$ cat src/rtl/dot_product_loader_if.sv
// Bundle of the loader's job, operand, core-load and result streams.
// master: the loader itself. slave: the surrounding sequencer/core side.
interface dot_product_loader_if #(
    parameter int DATA_WIDTH = 32
);
    logic                  job_valid;
    logic                  job_ready;
    logic [3:0]            job_len;
    logic                  op_valid;
    logic                  op_ready;
    logic [DATA_WIDTH-1:0] op_a;
    logic [DATA_WIDTH-1:0] op_b;
    logic [DATA_WIDTH-1:0] dp_data;
    logic [2:0]            dp_addr;
    logic                  dp_we_a;
    logic                  dp_we_b;
    logic                  dp_start;
    logic [3:0]            dp_len;
    logic                  dp_done;
    logic [DATA_WIDTH-1:0] dp_result;
    logic                  res_valid;
    logic                  res_ready;
    logic [DATA_WIDTH-1:0] res_data;
    logic                  res_err;
    logic                  len_err;

    modport master (
        input  job_valid, job_len, op_valid, op_a, op_b, dp_done, dp_result, res_ready,
        output job_ready, op_ready, dp_data, dp_addr, dp_we_a, dp_we_b, dp_start,
               dp_len, res_valid, res_data, res_err, len_err
    );

    modport slave (
        output job_valid, job_len, op_valid, op_a, op_b, dp_done, dp_result, res_ready,
        input  job_ready, op_ready, dp_data, dp_addr, dp_we_a, dp_we_b, dp_start,
               dp_len, res_valid, res_data, res_err, len_err
    );
endinterface

$ cat src/rtl/dot_product_loader.sv
// dot_product_loader: takes a job length, pulls operand pairs, writes them
// into the dot-product core's A/B RAMs, starts the core, waits for done and
// returns the result on a valid/ready stream.
// Optional feature macro: DPL_TIMEOUT_EN adds a dp_done watchdog that
// returns res_err=1 / res_data=0 after TIMEOUT_CYCLES cycles in WAIT.
// All outputs are registers or decodes of the state register.
module dot_product_loader #(
`ifdef DPL_TIMEOUT_EN
    parameter int TIMEOUT_CYCLES  = 255,
`endif
    parameter int DATA_WIDTH      = 32,
    parameter int MAX_VECTOR_SIZE = 7
) (
    input  logic                 clk,
    input  logic                 rst,
    dot_product_loader_if.master bus
);

    typedef enum logic [2:0] {
        ST_IDLE  = 3'd0,
        ST_FETCH = 3'd1,
        ST_WR_A  = 3'd2,
        ST_WR_B  = 3'd3,
        ST_START = 3'd4,
        ST_WAIT  = 3'd5,
        ST_RESP  = 3'd6
    } state_t;

    localparam logic [3:0] MAX_LEN = 4'(MAX_VECTOR_SIZE);

    state_t                state_r;
    state_t                state_nxt_s;
    logic [3:0]            len_r;
    logic [2:0]            idx_r;
    logic [DATA_WIDTH-1:0] a_r;
    logic [DATA_WIDTH-1:0] b_r;
    logic [DATA_WIDTH-1:0] res_data_r;
    logic                  len_err_r;
    logic                  clamp_s;
    logic [3:0]            len_in_s;
    logic [3:0]            idx_inc_s;
    logic                  more_s;
    logic                  timeout_s;

    // Length clamping and "more elements to load" decode.
    always_comb begin
        clamp_s   = (bus.job_len > MAX_LEN);
        len_in_s  = clamp_s ? MAX_LEN : bus.job_len;
        idx_inc_s = {1'b0, idx_r} + 4'd1;
        more_s    = (idx_inc_s < len_r);
    end

`ifdef DPL_TIMEOUT_EN
    // Counter indexes WAIT cycles 0..TIMEOUT_CYCLES-1; the last one times out.
    localparam int TMO_W = (TIMEOUT_CYCLES > 1) ? $clog2(TIMEOUT_CYCLES) : 1;
    localparam logic [TMO_W-1:0] TMO_LAST = TMO_W'(TIMEOUT_CYCLES - 1);

    logic [TMO_W-1:0] tmo_cnt_r;
    logic             res_err_r;

    // Watchdog counter: cleared while starting the core, counts while waiting.
    always_ff @(posedge clk or posedge rst) begin
        if (rst) begin
            tmo_cnt_r <= '0;
        end else if (state_r == ST_START) begin
            tmo_cnt_r <= '0;
        end else if (state_r == ST_WAIT) begin
            tmo_cnt_r <= tmo_cnt_r + TMO_W'(1);
        end
    end

    assign timeout_s = (state_r == ST_WAIT) && (tmo_cnt_r == TMO_LAST);
`else
    assign timeout_s = 1'b0;
`endif

    // State register.
    always_ff @(posedge clk or posedge rst) begin
        if (rst) begin
            state_r <= ST_IDLE;
        end else begin
            state_r <= state_nxt_s;
        end
    end

    // Next-state decode; a zero-length job bypasses the core entirely.
    always_comb begin
        state_nxt_s = state_r;
        case (state_r)
            ST_IDLE: begin
                if (bus.job_valid) begin
                    if (len_in_s == 4'd0) begin
                        state_nxt_s = ST_RESP;
                    end else begin
                        state_nxt_s = ST_FETCH;
                    end
                end else begin
                    state_nxt_s = ST_IDLE;
                end
            end
            ST_FETCH: begin
                if (bus.op_valid) begin
                    state_nxt_s = ST_WR_A;
                end else begin
                    state_nxt_s = ST_FETCH;
                end
            end
            ST_WR_A:  state_nxt_s = ST_WR_B;
            ST_WR_B: begin
                if (more_s) begin
                    state_nxt_s = ST_FETCH;
                end else begin
                    state_nxt_s = ST_START;
                end
            end
            ST_START: state_nxt_s = ST_WAIT;
            ST_WAIT: begin
                if (bus.dp_done || timeout_s) begin
                    state_nxt_s = ST_RESP;
                end else begin
                    state_nxt_s = ST_WAIT;
                end
            end
            ST_RESP: begin
                if (bus.res_ready) begin
                    state_nxt_s = ST_IDLE;
                end else begin
                    state_nxt_s = ST_RESP;
                end
            end
            default:  state_nxt_s = ST_IDLE;
        endcase
    end

    // Datapath: job length, element index, operand latches and result capture.
    always_ff @(posedge clk or posedge rst) begin
        if (rst) begin
            len_r      <= 4'd0;
            idx_r      <= 3'd0;
            a_r        <= '0;
            b_r        <= '0;
            res_data_r <= '0;
            len_err_r  <= 1'b0;
`ifdef DPL_TIMEOUT_EN
            res_err_r  <= 1'b0;
`endif
        end else begin
            case (state_r)
                ST_IDLE: begin
                    if (bus.job_valid) begin
                        len_r      <= len_in_s;
                        idx_r      <= 3'd0;
                        len_err_r  <= len_err_r | clamp_s;
                        res_data_r <= '0;
`ifdef DPL_TIMEOUT_EN
                        res_err_r  <= 1'b0;
`endif
                    end
                end
                ST_FETCH: begin
                    if (bus.op_valid) begin
                        a_r <= bus.op_a;
                        b_r <= bus.op_b;
                    end
                end
                ST_WR_B: begin
                    idx_r <= idx_inc_s[2:0];
                end
                ST_WAIT: begin
                    // dp_done takes priority over a coincident timeout.
                    if (bus.dp_done) begin
                        res_data_r <= bus.dp_result;
`ifdef DPL_TIMEOUT_EN
                        res_err_r  <= 1'b0;
`endif
                    end else if (timeout_s) begin
                        res_data_r <= '0;
`ifdef DPL_TIMEOUT_EN
                        res_err_r  <= 1'b1;
`endif
                    end
                end
                default: begin
                end
            endcase
        end
    end

    // Output decode from the state register and the datapath registers.
    always_comb begin
        bus.job_ready = 1'b0;
        bus.op_ready  = 1'b0;
        bus.dp_we_a   = 1'b0;
        bus.dp_we_b   = 1'b0;
        bus.dp_start  = 1'b0;
        bus.res_valid = 1'b0;
        bus.dp_data   = '0;
        case (state_r)
            ST_IDLE:  bus.job_ready = 1'b1;
            ST_FETCH: bus.op_ready  = 1'b1;
            ST_WR_A: begin
                bus.dp_we_a = 1'b1;
                bus.dp_data = a_r;
            end
            ST_WR_B: begin
                bus.dp_we_b = 1'b1;
                bus.dp_data = b_r;
            end
            ST_START: bus.dp_start  = 1'b1;
            ST_RESP:  bus.res_valid = 1'b1;
            default: begin
            end
        endcase
        bus.dp_addr  = idx_r;
        bus.dp_len   = len_r;
        bus.res_data = res_data_r;
        bus.len_err  = len_err_r;
`ifdef DPL_TIMEOUT_EN
        bus.res_err  = res_err_r;
`else
        bus.res_err  = 1'b0;
`endif
    end

endmodule
$ cat src/flat_wrapper.sv
// flat-port wrapper written by rule: the top's interface ports become plain ports
module dot_product_loader_flat 
#(

    parameter int DATA_WIDTH      = 32,
    parameter int MAX_VECTOR_SIZE = 7
)
  (clk, rst, bus_job_valid, bus_job_len, bus_op_valid, bus_op_a, bus_op_b, bus_dp_done, bus_dp_result, bus_res_ready, bus_job_ready, bus_op_ready, bus_dp_data, bus_dp_addr, bus_dp_we_a, bus_dp_we_b, bus_dp_start, bus_dp_len, bus_res_valid, bus_res_data, bus_res_err, bus_len_err);
  dot_product_loader_if #(.DATA_WIDTH(DATA_WIDTH)) bus_i ();
  input  logic clk;
  input  logic rst;
  input wire logic [$bits(bus_i.job_valid)-1:0] bus_job_valid;
  input wire logic [$bits(bus_i.job_len)-1:0] bus_job_len;
  input wire logic [$bits(bus_i.op_valid)-1:0] bus_op_valid;
  input wire logic [$bits(bus_i.op_a)-1:0] bus_op_a;
  input wire logic [$bits(bus_i.op_b)-1:0] bus_op_b;
  input wire logic [$bits(bus_i.dp_done)-1:0] bus_dp_done;
  input wire logic [$bits(bus_i.dp_result)-1:0] bus_dp_result;
  input wire logic [$bits(bus_i.res_ready)-1:0] bus_res_ready;
  output wire logic [$bits(bus_i.job_ready)-1:0] bus_job_ready;
  output wire logic [$bits(bus_i.op_ready)-1:0] bus_op_ready;
  output wire logic [$bits(bus_i.dp_data)-1:0] bus_dp_data;
  output wire logic [$bits(bus_i.dp_addr)-1:0] bus_dp_addr;
  output wire logic [$bits(bus_i.dp_we_a)-1:0] bus_dp_we_a;
  output wire logic [$bits(bus_i.dp_we_b)-1:0] bus_dp_we_b;
  output wire logic [$bits(bus_i.dp_start)-1:0] bus_dp_start;
  output wire logic [$bits(bus_i.dp_len)-1:0] bus_dp_len;
  output wire logic [$bits(bus_i.res_valid)-1:0] bus_res_valid;
  output wire logic [$bits(bus_i.res_data)-1:0] bus_res_data;
  output wire logic [$bits(bus_i.res_err)-1:0] bus_res_err;
  output wire logic [$bits(bus_i.len_err)-1:0] bus_len_err;
  assign bus_i.job_valid = bus_job_valid;
  assign bus_i.job_len = bus_job_len;
  assign bus_i.op_valid = bus_op_valid;
  assign bus_i.op_a = bus_op_a;
  assign bus_i.op_b = bus_op_b;
  assign bus_i.dp_done = bus_dp_done;
  assign bus_i.dp_result = bus_dp_result;
  assign bus_i.res_ready = bus_res_ready;
  assign bus_job_ready = bus_i.job_ready;
  assign bus_op_ready = bus_i.op_ready;
  assign bus_dp_data = bus_i.dp_data;
  assign bus_dp_addr = bus_i.dp_addr;
  assign bus_dp_we_a = bus_i.dp_we_a;
  assign bus_dp_we_b = bus_i.dp_we_b;
  assign bus_dp_start = bus_i.dp_start;
  assign bus_dp_len = bus_i.dp_len;
  assign bus_res_valid = bus_i.res_valid;
  assign bus_res_data = bus_i.res_data;
  assign bus_res_err = bus_i.res_err;
  assign bus_len_err = bus_i.len_err;
  dot_product_loader #(.DATA_WIDTH(DATA_WIDTH), .MAX_VECTOR_SIZE(MAX_VECTOR_SIZE)) u_core (.clk(clk), .rst(rst), .bus(bus_i));
endmodule
$ cat config.mk
export PLATFORM = asap7
export DESIGN_NAME = dot_product_loader_flat
export DESIGN_NICKNAME = d
export VERILOG_FILES = /design/src/rtl/dot_product_loader_if.sv /design/src/rtl/dot_product_loader.sv /design/src/flat_wrapper.sv
export SDC_FILE = /design/constraint.sdc
export NUM_CORES = 1
export LEC_CHECK = 0
export BUFFER_PORTS_ARGS = -buffer_cell BUFx2_ASAP7_75t_R
export CAP_MARGIN = 5
export CORE_MARGIN = 0.5
export CORE_UTILIZATION = 30
export CORNER = BC
export CTS_CLUSTER_DIAMETER = 8
export DETAILED_ROUTE_END_ITERATION = 10
export PLACE_DENSITY = 0.5
export SLEW_MARGIN = 15
export SYNTH_ARGS = -nofsm -noshare
export SYNTH_HDL_FRONTEND = slang
export SYNTH_SLANG_ARGS = --single-unit
$ cat constraint.sdc
# times in ps, capacitances in fF
create_clock -name clk -period 460 [get_ports clk]
set_input_delay 92 -clock clk [delete_from_list [all_inputs] [get_ports clk]]
set_output_delay 92 -clock clk [all_outputs]
set_load 10 [all_outputs]
# Yosys cells after proc, flatten, opt, wreduce, memory -nomap -nowiden

Cells that the tools add are included.

Register bits after elaboration: 107
Output and inout bits: 79
Logic and storage cells: 47

Add/subtract/negate cells: 1
Magnitude comparators: 2
Equal/unequal tests: 8
Mux-type cells: 20
Bitwise logic cells: 1
Reduce and logical (&&, ||, !) cells: 8

Operator list:

| operator            | number |
|---|---|
| $pmux 32 s2         | 2 |
| $mux 32             | 2 |
| $pmux 3 s7          | 1 |
| $mux 3              | 5 |
| $eq 3x3->1 const B  | 3 |
| $eq 3x2->1 const B  | 2 |
| $mux 1              | 6 |
| $pmux 3 s2          | 1 |
| $reduce_and 2->1    | 3 |
| $add 3x1->4 const B | 1 |
| $gt 4x3->1 const B  | 1 |
| $logic_not 4->1     | 1 |
| $lt 4x4->1          | 1 |
| $mux 2              | 2 |
| $mux 4              | 1 |
| $ne 2x2->1 const B  | 2 |
| $reduce_bool 2->1   | 2 |
| $eq 3x1->1 const B  | 1 |
| $logic_not 3->1     | 1 |
| $reduce_and 3->1    | 1 |
| $or 1x1->1          | 1 |

# Logic depth before layout (Yosys ltp)

Gate-level depths: netlist (run 1).

Depth after elaboration: 6
Mapped depth: 7

# Least setup slack after synthesis (run 1)

Ideal clock, no wire load.

Path kind: register to output
From: register u_core.state_r[2]
To: output port bus_dp_data[10]
Arrival time: 167.0 ps
Slack: 201.0 ps
Cell stages (with the launch flop): 7
Path buffers: 3
Cells stage by stage: DFFASRHQNx1 -> BUFx6f -> INVx2 -> OR3x1 -> BUFx3 -> BUFx3 -> OAI22x1

Word-level cells in the longest chain between the ends: 2

Ends and longest elaborated chain:

| element                | line                      | source |
|---|---|---|
| start, declared        | dot_product_loader.sv:31  | `state_t state_r;` |
| start signal, assigned | dot_product_loader.sv:82  | `state_r <= state_nxt_s;` |
| $eq 3x2->1             | dot_product_loader.sv:198 | `case (state_r)` |
| $pmux 32 s2 (*)        | dot_product_loader.sv:198 |  |
| end, declared          | flat_wrapper.sv:22        | `output wire logic [$bits(bus_i.dp_data)-1:0] bus_dp_data;` |

Every way passes the cells marked *; elsewhere a longest branch is shown, timed or not.

# Worst setup path in the final report (run 1)

From: register u_core.state_r[2]
To: output port bus_dp_data[15]

Same word-level chain as after synthesis.

==> results of run 1 <==
-- metrics by stage --
step	instance area (um2)	setup slack, ps	utilization (%)	hold WS [ps]
floorplan	80.8	173	-	48.4
global placement	93.3	131	37.5	46.4
detailed placement	93.3	130	37.5	46.7
CTS	95.6	71.3	38.4	47.6
global route	95.6	54.1	38.4	47.8
finish	95.6	65.3	38.4	47.4
-- flip-flops by register name, summed over array words and instances (netlist names) --
name	cells
u_core.b_r	32
u_core.bus.dp_addr	3
u_core.state_r	3
u_core.a_r	32
u_core.bus.dp_len	3
u_core.bus.res_data	32
u_core.bus.len_err	1
-- area by class of cell --
type / instances / area (um2) / share of cell area (%)
tie: 108 / 4.72 / 4.94
clock buffer: 11 / 1.39 / 1.45
multi-input combinational: 274 / 28.8 / 30.1
sequential: 106 / 40.2 / 42.1
clock inverter: 5 / 0.919 / 0.961
tap: 116 / 3.38 / 3.54
timing repair buffer: 188 / 13.9 / 14.5
inverter: 51 / 2.32 / 2.43
-- path summary, 6_finish.rpt --
path / endpoint / slack, ps / cells past startpoint
max in group asynchronous: u_core.bus.res_data[5]$_DFFE_PP0P_ / 305 / 3
worst max register to register: u_core.b_r[15]$_DFFE_PP0P_ / 156 / 6
worst min-delay path: u_core.bus.len_err$_DFFE_PP0P_ / 47 / 2
min in group asynchronous: u_core.b_r[6]$_DFFE_PP0P_ / 73 / 2
worst min register to register: u_core.bus.len_err$_DFFE_PP0P_ / 47 / 2
worst max-delay path: bus_dp_data[15] / 65 / 4
-- cell families (layout without fill, tap and decap cells) --
group                    after synthesis  count (layout)  share of synthesized area [%]
other                                  2             108                          0.115
AND/OR/NAND/NOR                      125             125                           15.9
buffers and inverters                 96             255                           9.40
adder cells (fa/ha/maj)                1               1                          0.268
AO/OA/AOI/OAI                        148             148                           21.5
flip-flops                           106             106                           52.7
-- routing by layer --
| layer | vias up | wire (um) | track usage (%) |
|---|---|---|---|
| M7 | - | 0 | 0 |
| M6 | 0 | 0 | 0 |
| M4 | 152 | 128 | 2.00 |
| M1 | 2061 | - | - |
| M3 | 351 | 814 | 13.6 |
| M5 | 0 | 160 | 4.71 |
| M2 | 3048 | 671 | 17.1 |
-- where the power goes --
part | switching (mW) | total [mW] | internal, mW
clock | 0.126 | 0.212 | 0.0856
combinational | 0.726 | 1.13 | 0.403
sequential | 0.128 | 0.667 | 0.538
total | 0.980 | 2.01 | 1.03
-- cells in the final DEF, fill, tap and decap left out, types with 5 or more instances in the layout --
cell         instances
INVx1               46
NAND2x1             66
OA21x2              68
BUFx2              182
OAI22x1             32
AND3x1               6
AND5x1              32
OR4x1                5
BUFx4                9
AO21x1              37
BUFx3                5
TIEHIx1            106
DFFASRHQNx1        106
-- worst register-to-register path, delay by kind of cell (launching register included) --
kind,cells,stage delay [ps]
flip-flops,1,48
AND/OR/NAND/NOR,3,105
buffers and inverters,2,122
AO/OA/AOI/OAI,1,17
==> key figures, run 1 <==
STA
  • Fmax achieved: 2530 MHz
  • Worst-margin pin slew: 200 ps
  • Final setup fails: 0
  • RSZ-0062 raised after global routing: false
  • Tmin final: 395 ps
  • Max Transition Viols Final: 0
  • Crit share post-route: 85.8%
  • Final hold viol count: 0
  • Clk_skew: 3.50 ps
  • Total negative slack: 0 ps
  • Worst slew margin: 37.3%

Synthesis
  • Mapped cell area: 76.2 um2
  • Yosys top cell area share: 52.7%
  • Top cells by area, synth: DFFASRHQNx1 53%, OA21x2 9.1%, NAND2x1 7.6%
  • Primary FF master, synth: DFFASRHQNx1
  • Most frequent cell after synthesis: DFFASRHQNx1
  • Asr flop ratio synth: 100%
  • Cells after synthesis: 478
  • Area leader, netlist: DFFASRHQNx1
  • Synth top cells by count: 106 x DFFASRHQNx1, 68 x OA21x2, 66 x NAND2x1
  • FF+latch count, synth: 106
  • Seq/Total Area, Yosys: 52.7%
  • Ys Warns: 1
  • Avg Inst Size Synth: 0.159 um2
  • Synth cell types: 35

GRT
  • First-pass GRT wire length: 2.72 mm
  • GRT Util Overall: 7.52%
  • Grt ovf: 0
  • Vias in the first global route: 5514
  • Pin count of the biggest net entering global routing: 80

Cells and area
  • Ant diodes: 0
  • # fillers: 1283
  • Non-filler cells, final: 859
  • Share of layout cells above drive strength 1: 38.8%
  • Layout area overhead: 25.4%
  • NumNets Final: 845

Clock network
  • Post-CTS setup buffer count: 0
  • CTS tree: done
  • Clock Latency Late Sink: 50 ps
  • # resized after CTS: 0
  • Worst-path clk slew: 23 ps
  • H-Tree Depth: 3
  • Inserted Clock Buffers: 9
  • CTS Hold Buffers Added: 0
  • Clock sink count: 106
  • Clk root buf: BUFx4
  • Clock Tree Buf Depth: 2

Setup path
  • Top delay family on crit path: simple AND/OR/NAND/NOR gates
  • Max FO, Critical Path: 35
  • Crit-path max cell delay: 79 ps
  • Slowest-stage cell, CP: OR3x2
  • CP Launch Type: flop
  • Buf+Inv Stages, Crit Path: 2
  • Crit path cell chain: INVx2 -> OR3x2 -> OAI22x1 -> BUFx2
  • Critical Path End Type: output port
  • RR Startpoint: u_core.state_r[1]$_DFF_PP0_
  • Worst EP arrival: 303 ps
  • Worst setup startpoint: u_core.state_r[2]$_DFF_PP0_
  • Critical path type: flop to output port
  • Req. time, crit path: 368 ps

Floorplanning
  • Initial Utilization: 30.6%
  • Die extent in x: 16.9 um
  • IO Pins: 185
  • Die footprint: 287 um2
  • Die Y: 16.9 um
  • Row count: 58
  • CORE AREA: 249 um2

Power
  • Peak supply drop: 5.31 mV
  • Leak pwr: 44.2 nW
  • Overall power: 2.01 mW
  • Power Density: 21000 nW/um2

Route
  • Initial DRC count: 135
  • Drt pass-1 iters: 4
  • DR vias: 5612
  • DRC Markers: 0
  • Routed len/inst: 2.07 um
  • Final wirelength: 1.78 mm
  • Post-DRT Antenna Nets: 0
  • Post-DR vias/cell: 6.53

Worst hold path
  • HP Class: flop to flop
  • Hold Startpoint: u_core.bus.len_err$_DFFE_PP0P_

Place
  • Placed insts: 843
  • Routability cong.: 0.553
  • Post-DP HPWL: 1.25 mm
  • PortBufs: 182

Status
  • Status: finished clean

Run
  • Number of max-cap violations: 0
(Power assumes the default switching activity.)
==> inputs of run 2 (changes only) <==
==> constraint.sdc (replaced) <==
# times in ps, capacitances in fF
create_clock -name clk -period 460 [get_ports clk]
set_input_delay 92 -clock clk [delete_from_list [all_inputs] [get_ports clk]]
set_output_delay 92 -clock clk [all_outputs]
set_load 2 [all_outputs]
==> run 2 against run 1 <==
Die area stayed put. Cell count is 0.23% lower. Critical endpoint is now bus_dp_data[14]. Clock skew shrank 0.44 ps. Largest cell class unchanged. Cell area shrank 0.78%. Register-to-register slack better by 25 ps.
==> key figures, run 2 (synthesis results as in run 1) <==
Power
  • Power share of the clock group: 11.2%
  • Switching part of the total: 39.5%
  • Internal Dissipation: 1.02 mW
  • Psw: 0.663 mW
  • Power Density: 17700 nW/um2
  • Reg power frac: 40.0%
  • Peak supply drop: 4.09 mV
  • Overall power: 1.68 mW
  • Gate power share: 48.8%
  • Leak pwr: 43.9 nW

Clock network
  • Post-CTS setup buffer count: 0
  • CTS Hold Buffers Added: 0
  • Clock Tree Buf Depth: 2
  • CTS tree: done
  • # resized after CTS: 0
  • Clock sink count: 106
  • Worst-path clk slew: 22 ps
  • Inserted Clock Buffers: 9
  • Clock Latency Late Sink: 50 ps
  • Clk root buf: BUFx4
  • H-Tree Depth: 3

Cells and area
  • Non-filler cells, final: 857
  • Share of layout cells above drive strength 1: 38.6%
  • Ant diodes: 0
  • Reg area: 40.2 um2
  • Most frequent cells in the layout: 182 x BUFx2, 106 x DFFASRHQNx1, 106 x TIEHIx1
  • # fillers: 1266
  • Layout area overhead: 24.5%
  • Final instance area: 94.8 um2
  • NumNets Final: 844
  • Post-Route Utilization: 38.1%
  • Multi-input gate area: 28.8 um2
  • Commonest non-fill, non-tap cell in the layout: BUFx2

Floorplanning
  • Die footprint: 287 um2
  • CORE AREA: 249 um2
  • IO Pins: 185
  • Die Y: 16.9 um
  • Die extent in x: 16.9 um
  • Row count: 58
  • Initial Utilization: 30.6%

STA
  • Max Transition Viols Final: 0
  • Worst-margin pin slew: 208 ps
  • Total negative slack: 0 ps
  • Worst slew margin: 35.1%
  • Final setup fails: 0
  • Clk_skew: 3.06 ps
  • Tmin final: 392 ps
  • Final hold viol count: 0
  • RSZ-0062 raised after global routing: false
  • Fmax achieved: 2550 MHz
  • Crit share post-route: 85.2%

Worst hold path
  • HP Class: flop to flop

Place
  • Post-DP HPWL: 1.24 mm
  • Placed insts: 842
  • Cell Area, Placed: 93.2 um2
  • PortBufs: 182
  • Routability cong.: 0.557

Route
  • Top routing layer used: M5
  • DR WL M4: 140 um
  • Wl on M2: 653 um
  • Wire length on M3: 827 um
  • Final wirelength: 1.78 mm
  • Routed len/inst: 2.07 um
  • Post-DRT Antenna Nets: 0
  • DRC Markers: 0
  • Drt pass-1 iters: 4
  • Post-DR vias/cell: 6.61
  • Initial DRC count: 140
  • DR vias: 5668

GRT
  • Grt ovf: 0
  • Pin count of the biggest net entering global routing: 80
  • GRT Util Overall: 7.55%
  • First-pass GRT wire length: 2.77 mm
  • Vias in the first global route: 5493

Setup path
  • Crit path cell chain: BUFx3 -> OR3x2 -> OAI22x1 -> BUFx2
  • Max FO, Critical Path: 46
  • Critical Path End Type: output port
  • Critical path type: flop to output port
  • Top delay family on crit path: simple AND/OR/NAND/NOR gates
  • Buf+Inv Stages, Crit Path: 2
  • CP Launch Type: flop
  • Req. time, crit path: 368 ps
  • Worst EP arrival: 300 ps
  • Slowest-stage cell, CP: OR3x2
  • Crit-path max cell delay: 91 ps

Run
  • Number of max-cap violations: 0

Status
  • Status: finished clean
==> run 2: worst paths after layout <==
check                           cells past startpoint                             endpoint                      startpoint  slack, ps
worst max-delay path                                4                      bus_dp_data[14]     u_core.state_r[1]$_DFF_PP0_         68
worst min-delay path                                2       u_core.bus.len_err$_DFFE_PP0P_  u_core.bus.len_err$_DFFE_PP0P_         47
worst max register to register                      6           u_core.a_r[21]$_DFFE_PP0P_     u_core.state_r[1]$_DFF_PP0_        181
worst min register to register                      2       u_core.bus.len_err$_DFFE_PP0P_  u_core.bus.len_err$_DFFE_PP0P_         47
max in group asynchronous                           3           u_core.a_r[25]$_DFFE_PP0P_                             rst        282
min in group asynchronous                           2  u_core.bus.res_data[14]$_DFFE_PP0P_                             rst         83
==> run 2: metrics by stage <==
step                      hold slack (ps)  worst slack [ps]
final                                47.4              68.2
after floorplan                      48.4               173
after global routing                 48.9              55.0
after detailed placement             47.2               129
after CTS                            47.8              73.2
after global placement               46.6               131
==> run 2: cell type report <==
| type | count | area share [%] |
|---|---|---|
| tie cells | 108 | 4.98 |
| clock inverters | 4 | 0.338 |
| well taps | 116 | 3.57 |
| flip-flops and latches | 106 | 42.4 |
| multi-input cells | 274 | 30.4 |
| repair buffers | 187 | 14.6 |
| inverters | 51 | 2.45 |
| clock buffers | 11 | 1.34 |
==> run 2: tightest hold or removal path, cell delays in order (launching register included) <==
cell and delay, ps:
DFFASRHQNx1 40, INVx1 8, AO21x1 14
==> run 2: power by group through the flow <==
stage	Sequential, mW	Clock (mW)	Combinational, mW
2_1_floorplan	0.660	0	0.693
3_3_place_gp	0.686	0	0.810
3_5_place_dp	0.685	0	0.820
4_1_cts	0.674	0.194	0.823
5_1_grt	0.682	0.203	0.861
6_report	0.672	0.187	0.820
==> run 2: metal layers <==
| layer | track usage (%) | up-vias |
|---|---|---|
| M7 | 0 | - |
| M6 | 0 | 0 |
| M5 | 4.24 | 0 |
| M4 | 2.34 | 147 |
| M3 | 14.0 | 348 |
| M2 | 16.9 | 3115 |
| M1 | - | 2058 |
==> inputs of run 3 (changes only) <==
--- a/config.mk
+++ b/config.mk
@@ -12,6 +12,7 @@
 export CORNER = BC
 export CTS_CLUSTER_DIAMETER = 8
 export DETAILED_ROUTE_END_ITERATION = 10
+export MAX_ROUTING_LAYER = M5
 export PLACE_DENSITY = 0.5
 export SLEW_MARGIN = 15
 export SYNTH_ARGS = -nofsm -noshare
==> run 3 against run 2 <==
Critical path depth stayed put. Worst hold slack about the same. Global-route usage increased by 2.2 points. Flip-flop and latch count did not move. Register-to-register slack worse by 52 ps. Routed wire length is 0.62% lower. Sequential share of layout area about the same. Highest routed layer unchanged. Non-clock buffer count did not move. Clock skew rose by 0.21 ps. Largest power group unchanged. Count of clock-buffer cells in the layout is 2 higher. Critical path type unchanged.
==> key figures, run 3 (synthesis results as in run 1) <==
Status
  • Status: finished clean

Place
  • Routability cong.: 0.597
  • PortBufs: 182
  • Post-DP HPWL: 1.25 mm
  • Setup slack at placement: 133 ps
  • Cell Area, Placed: 93.2 um2

Cells and area
  • Final instance area: 94.9 um2
  • Most frequent cells in the layout: 184 x BUFx2, 106 x DFFASRHQNx1, 106 x TIEHIx1
  • Post-Route Utilization: 38.2%
  • Layout area overhead: 24.6%
  • NumNets Final: 844
  • Share of layout cells above drive strength 1: 38.7%
  • # fillers: 1296
  • Ant diodes: 0
  • Commonest non-fill, non-tap cell in the layout: BUFx2

Floorplanning
  • CORE AREA: 249 um2
  • Die extent in x: 16.9 um
  • Initial Utilization: 30.6%
  • IO Pins: 185
  • Die Y: 16.9 um
  • Die footprint: 287 um2
  • Row count: 58

Clock network
  • CTS tree: done
  • # resized after CTS: 0
  • Worst-path clk slew: 23 ps
  • Clock Tree Buf Depth: 2
  • H-Tree Depth: 3
  • Clk root buf: BUFx4
  • Clock sink count: 106
  • Inserted Clock Buffers: 9
  • CTS Hold Buffers Added: 0
  • Clock Latency Late Sink: 49 ps
  • Post-CTS setup buffer count: 0

STA
  • Max Transition Viols Final: 0
  • Tmin final: 398 ps
  • Fin worst setup slack: 62.0 ps
  • Total negative slack: 0 ps
  • Crit share post-route: 86.5%
  • Worst-margin pin slew: 236 ps
  • RSZ-0062 raised after global routing: false
  • Final hold viol count: 0
  • Clk_skew: 3.27 ps
  • Worst hold margin: 47.3 ps
  • Final setup fails: 0
  • Worst slew margin: 26.1%
  • Fmax achieved: 2510 MHz

Setup path
  • Slowest-stage cell, CP: OR3x2
  • Critical Path End Type: output port
  • Critical R2R Capture: u_core.b_r[22]$_DFFE_PP0P_
  • FF-to-FF setup slack: 129 ps
  • Worst EP arrival: 306 ps
  • Crit path cell chain: BUFx3 -> OR3x2 -> OAI22x1 -> BUFx2
  • Max FO, Critical Path: 46
  • Req. time, crit path: 368 ps
  • Worst Reg-to-Reg Cells: 6
  • CP Launch Type: flop
  • RR Startpoint: u_core.state_r[1]$_DFF_PP0_
  • Crit-path max cell delay: 88 ps
  • Critical path type: flop to output port

GRT
  • First-pass GRT wire length: 2.75 mm
  • Grt ovf: 0
  • Vias in the first global route: 5554
  • Pin count of the biggest net entering global routing: 80
  • GRT Util Overall: 9.74%

Worst hold path
  • Hold Startpoint: u_core.bus.len_err$_DFFE_PP0P_
  • HP Class: flop to flop
  • Hold Path Stages: 2
  • Sink of the worst hold path: u_core.bus.len_err$_DFFE_PP0P_

Route
  • DR WL M4: 138 um
  • Post-DRT Antenna Nets: 0
  • Initial DRC count: 206
  • DRC Markers: 0
  • DR vias: 5623
  • Post-DR vias/cell: 6.55
  • Wire length on M3: 825 um
  • Routed len/inst: 2.06 um
  • Final wirelength: 1.77 mm
  • Drt pass-1 iters: 4
  • Wl on M2: 647 um

Power
  • Peak supply drop: 4.14 mV
  • Power Density: 17800 nW/um2
  • Leak pwr: 43.9 nW

Run
  • Number of max-cap violations: 0
==> run 3: layer usage <==
| layer | part of all wire (%) | global-route usage, % | vias to the layer above |
|---|---|---|---|
| M6 | 0 | - | 0 |
| M2 | 37 | 16.3 | 3089 |
| M1 | - | - | 2059 |
| M7 | 0 | - | - |
| M5 | 8.8 | 4.04 | 0 |
| M4 | 7.8 | 2.33 | 144 |
| M3 | 47 | 14.4 | 331 |
==> run 3: where the power goes <==
part	internal, mW	total, mW	switching, mW
clock network	0.0767	0.193	0.116
logic	0.406	0.823	0.417
registers	0.542	0.672	0.130
==> run 3: per-stage QoR <==
stage	instances	total power, mW
floorplan	584	1.35
global placement	842	1.50
detailed placement	842	1.50
CTS	858	1.70
global route	858	1.75
finish	858	1.69
==> run 3: worst max path at each step <==
stage               cells after the start                   startpoint                   endpoint
finish                                  4  u_core.state_r[1]$_DFF_PP0_            bus_dp_data[12]
global placement                        4  u_core.state_r[1]$_DFF_PP0_            bus_dp_data[14]
CTS                                     4  u_core.state_r[1]$_DFF_PP0_            bus_dp_data[12]
global route                            4  u_core.state_r[1]$_DFF_PP0_            bus_dp_data[12]
detailed placement                      4  u_core.state_r[1]$_DFF_PP0_            bus_dp_data[12]
floorplan                               1                          rst  u_core.a_r[0]$_DFFE_PP0P_
==> run 3: worst max-delay path, delay by kind of cell, from the launching register on <==
family	cells	cell delay (ps)
simple gates	1	88
buf+inv	2	56
compound gates	1	29
flops	1	41
==> run 3: area by class of cell <==
| cell class | instances | area (um2) | share of cell area, % |
|---|---|---|---|
| Inverter | 51 | 2.32 | 2.44 |
| Tie cell | 108 | 4.72 | 4.98 |
| Sequential cell | 106 | 40.2 | 42.3 |
| Clock buffer | 13 | 1.41 | 1.49 |
| Timing Repair Buffer | 187 | 13.8 | 14.6 |
| Multi-Input combinational cell | 274 | 28.8 | 30.3 |
| Tap cell | 116 | 3.38 | 3.56 |
| Clock inverter | 3 | 0.277 | 0.292 |
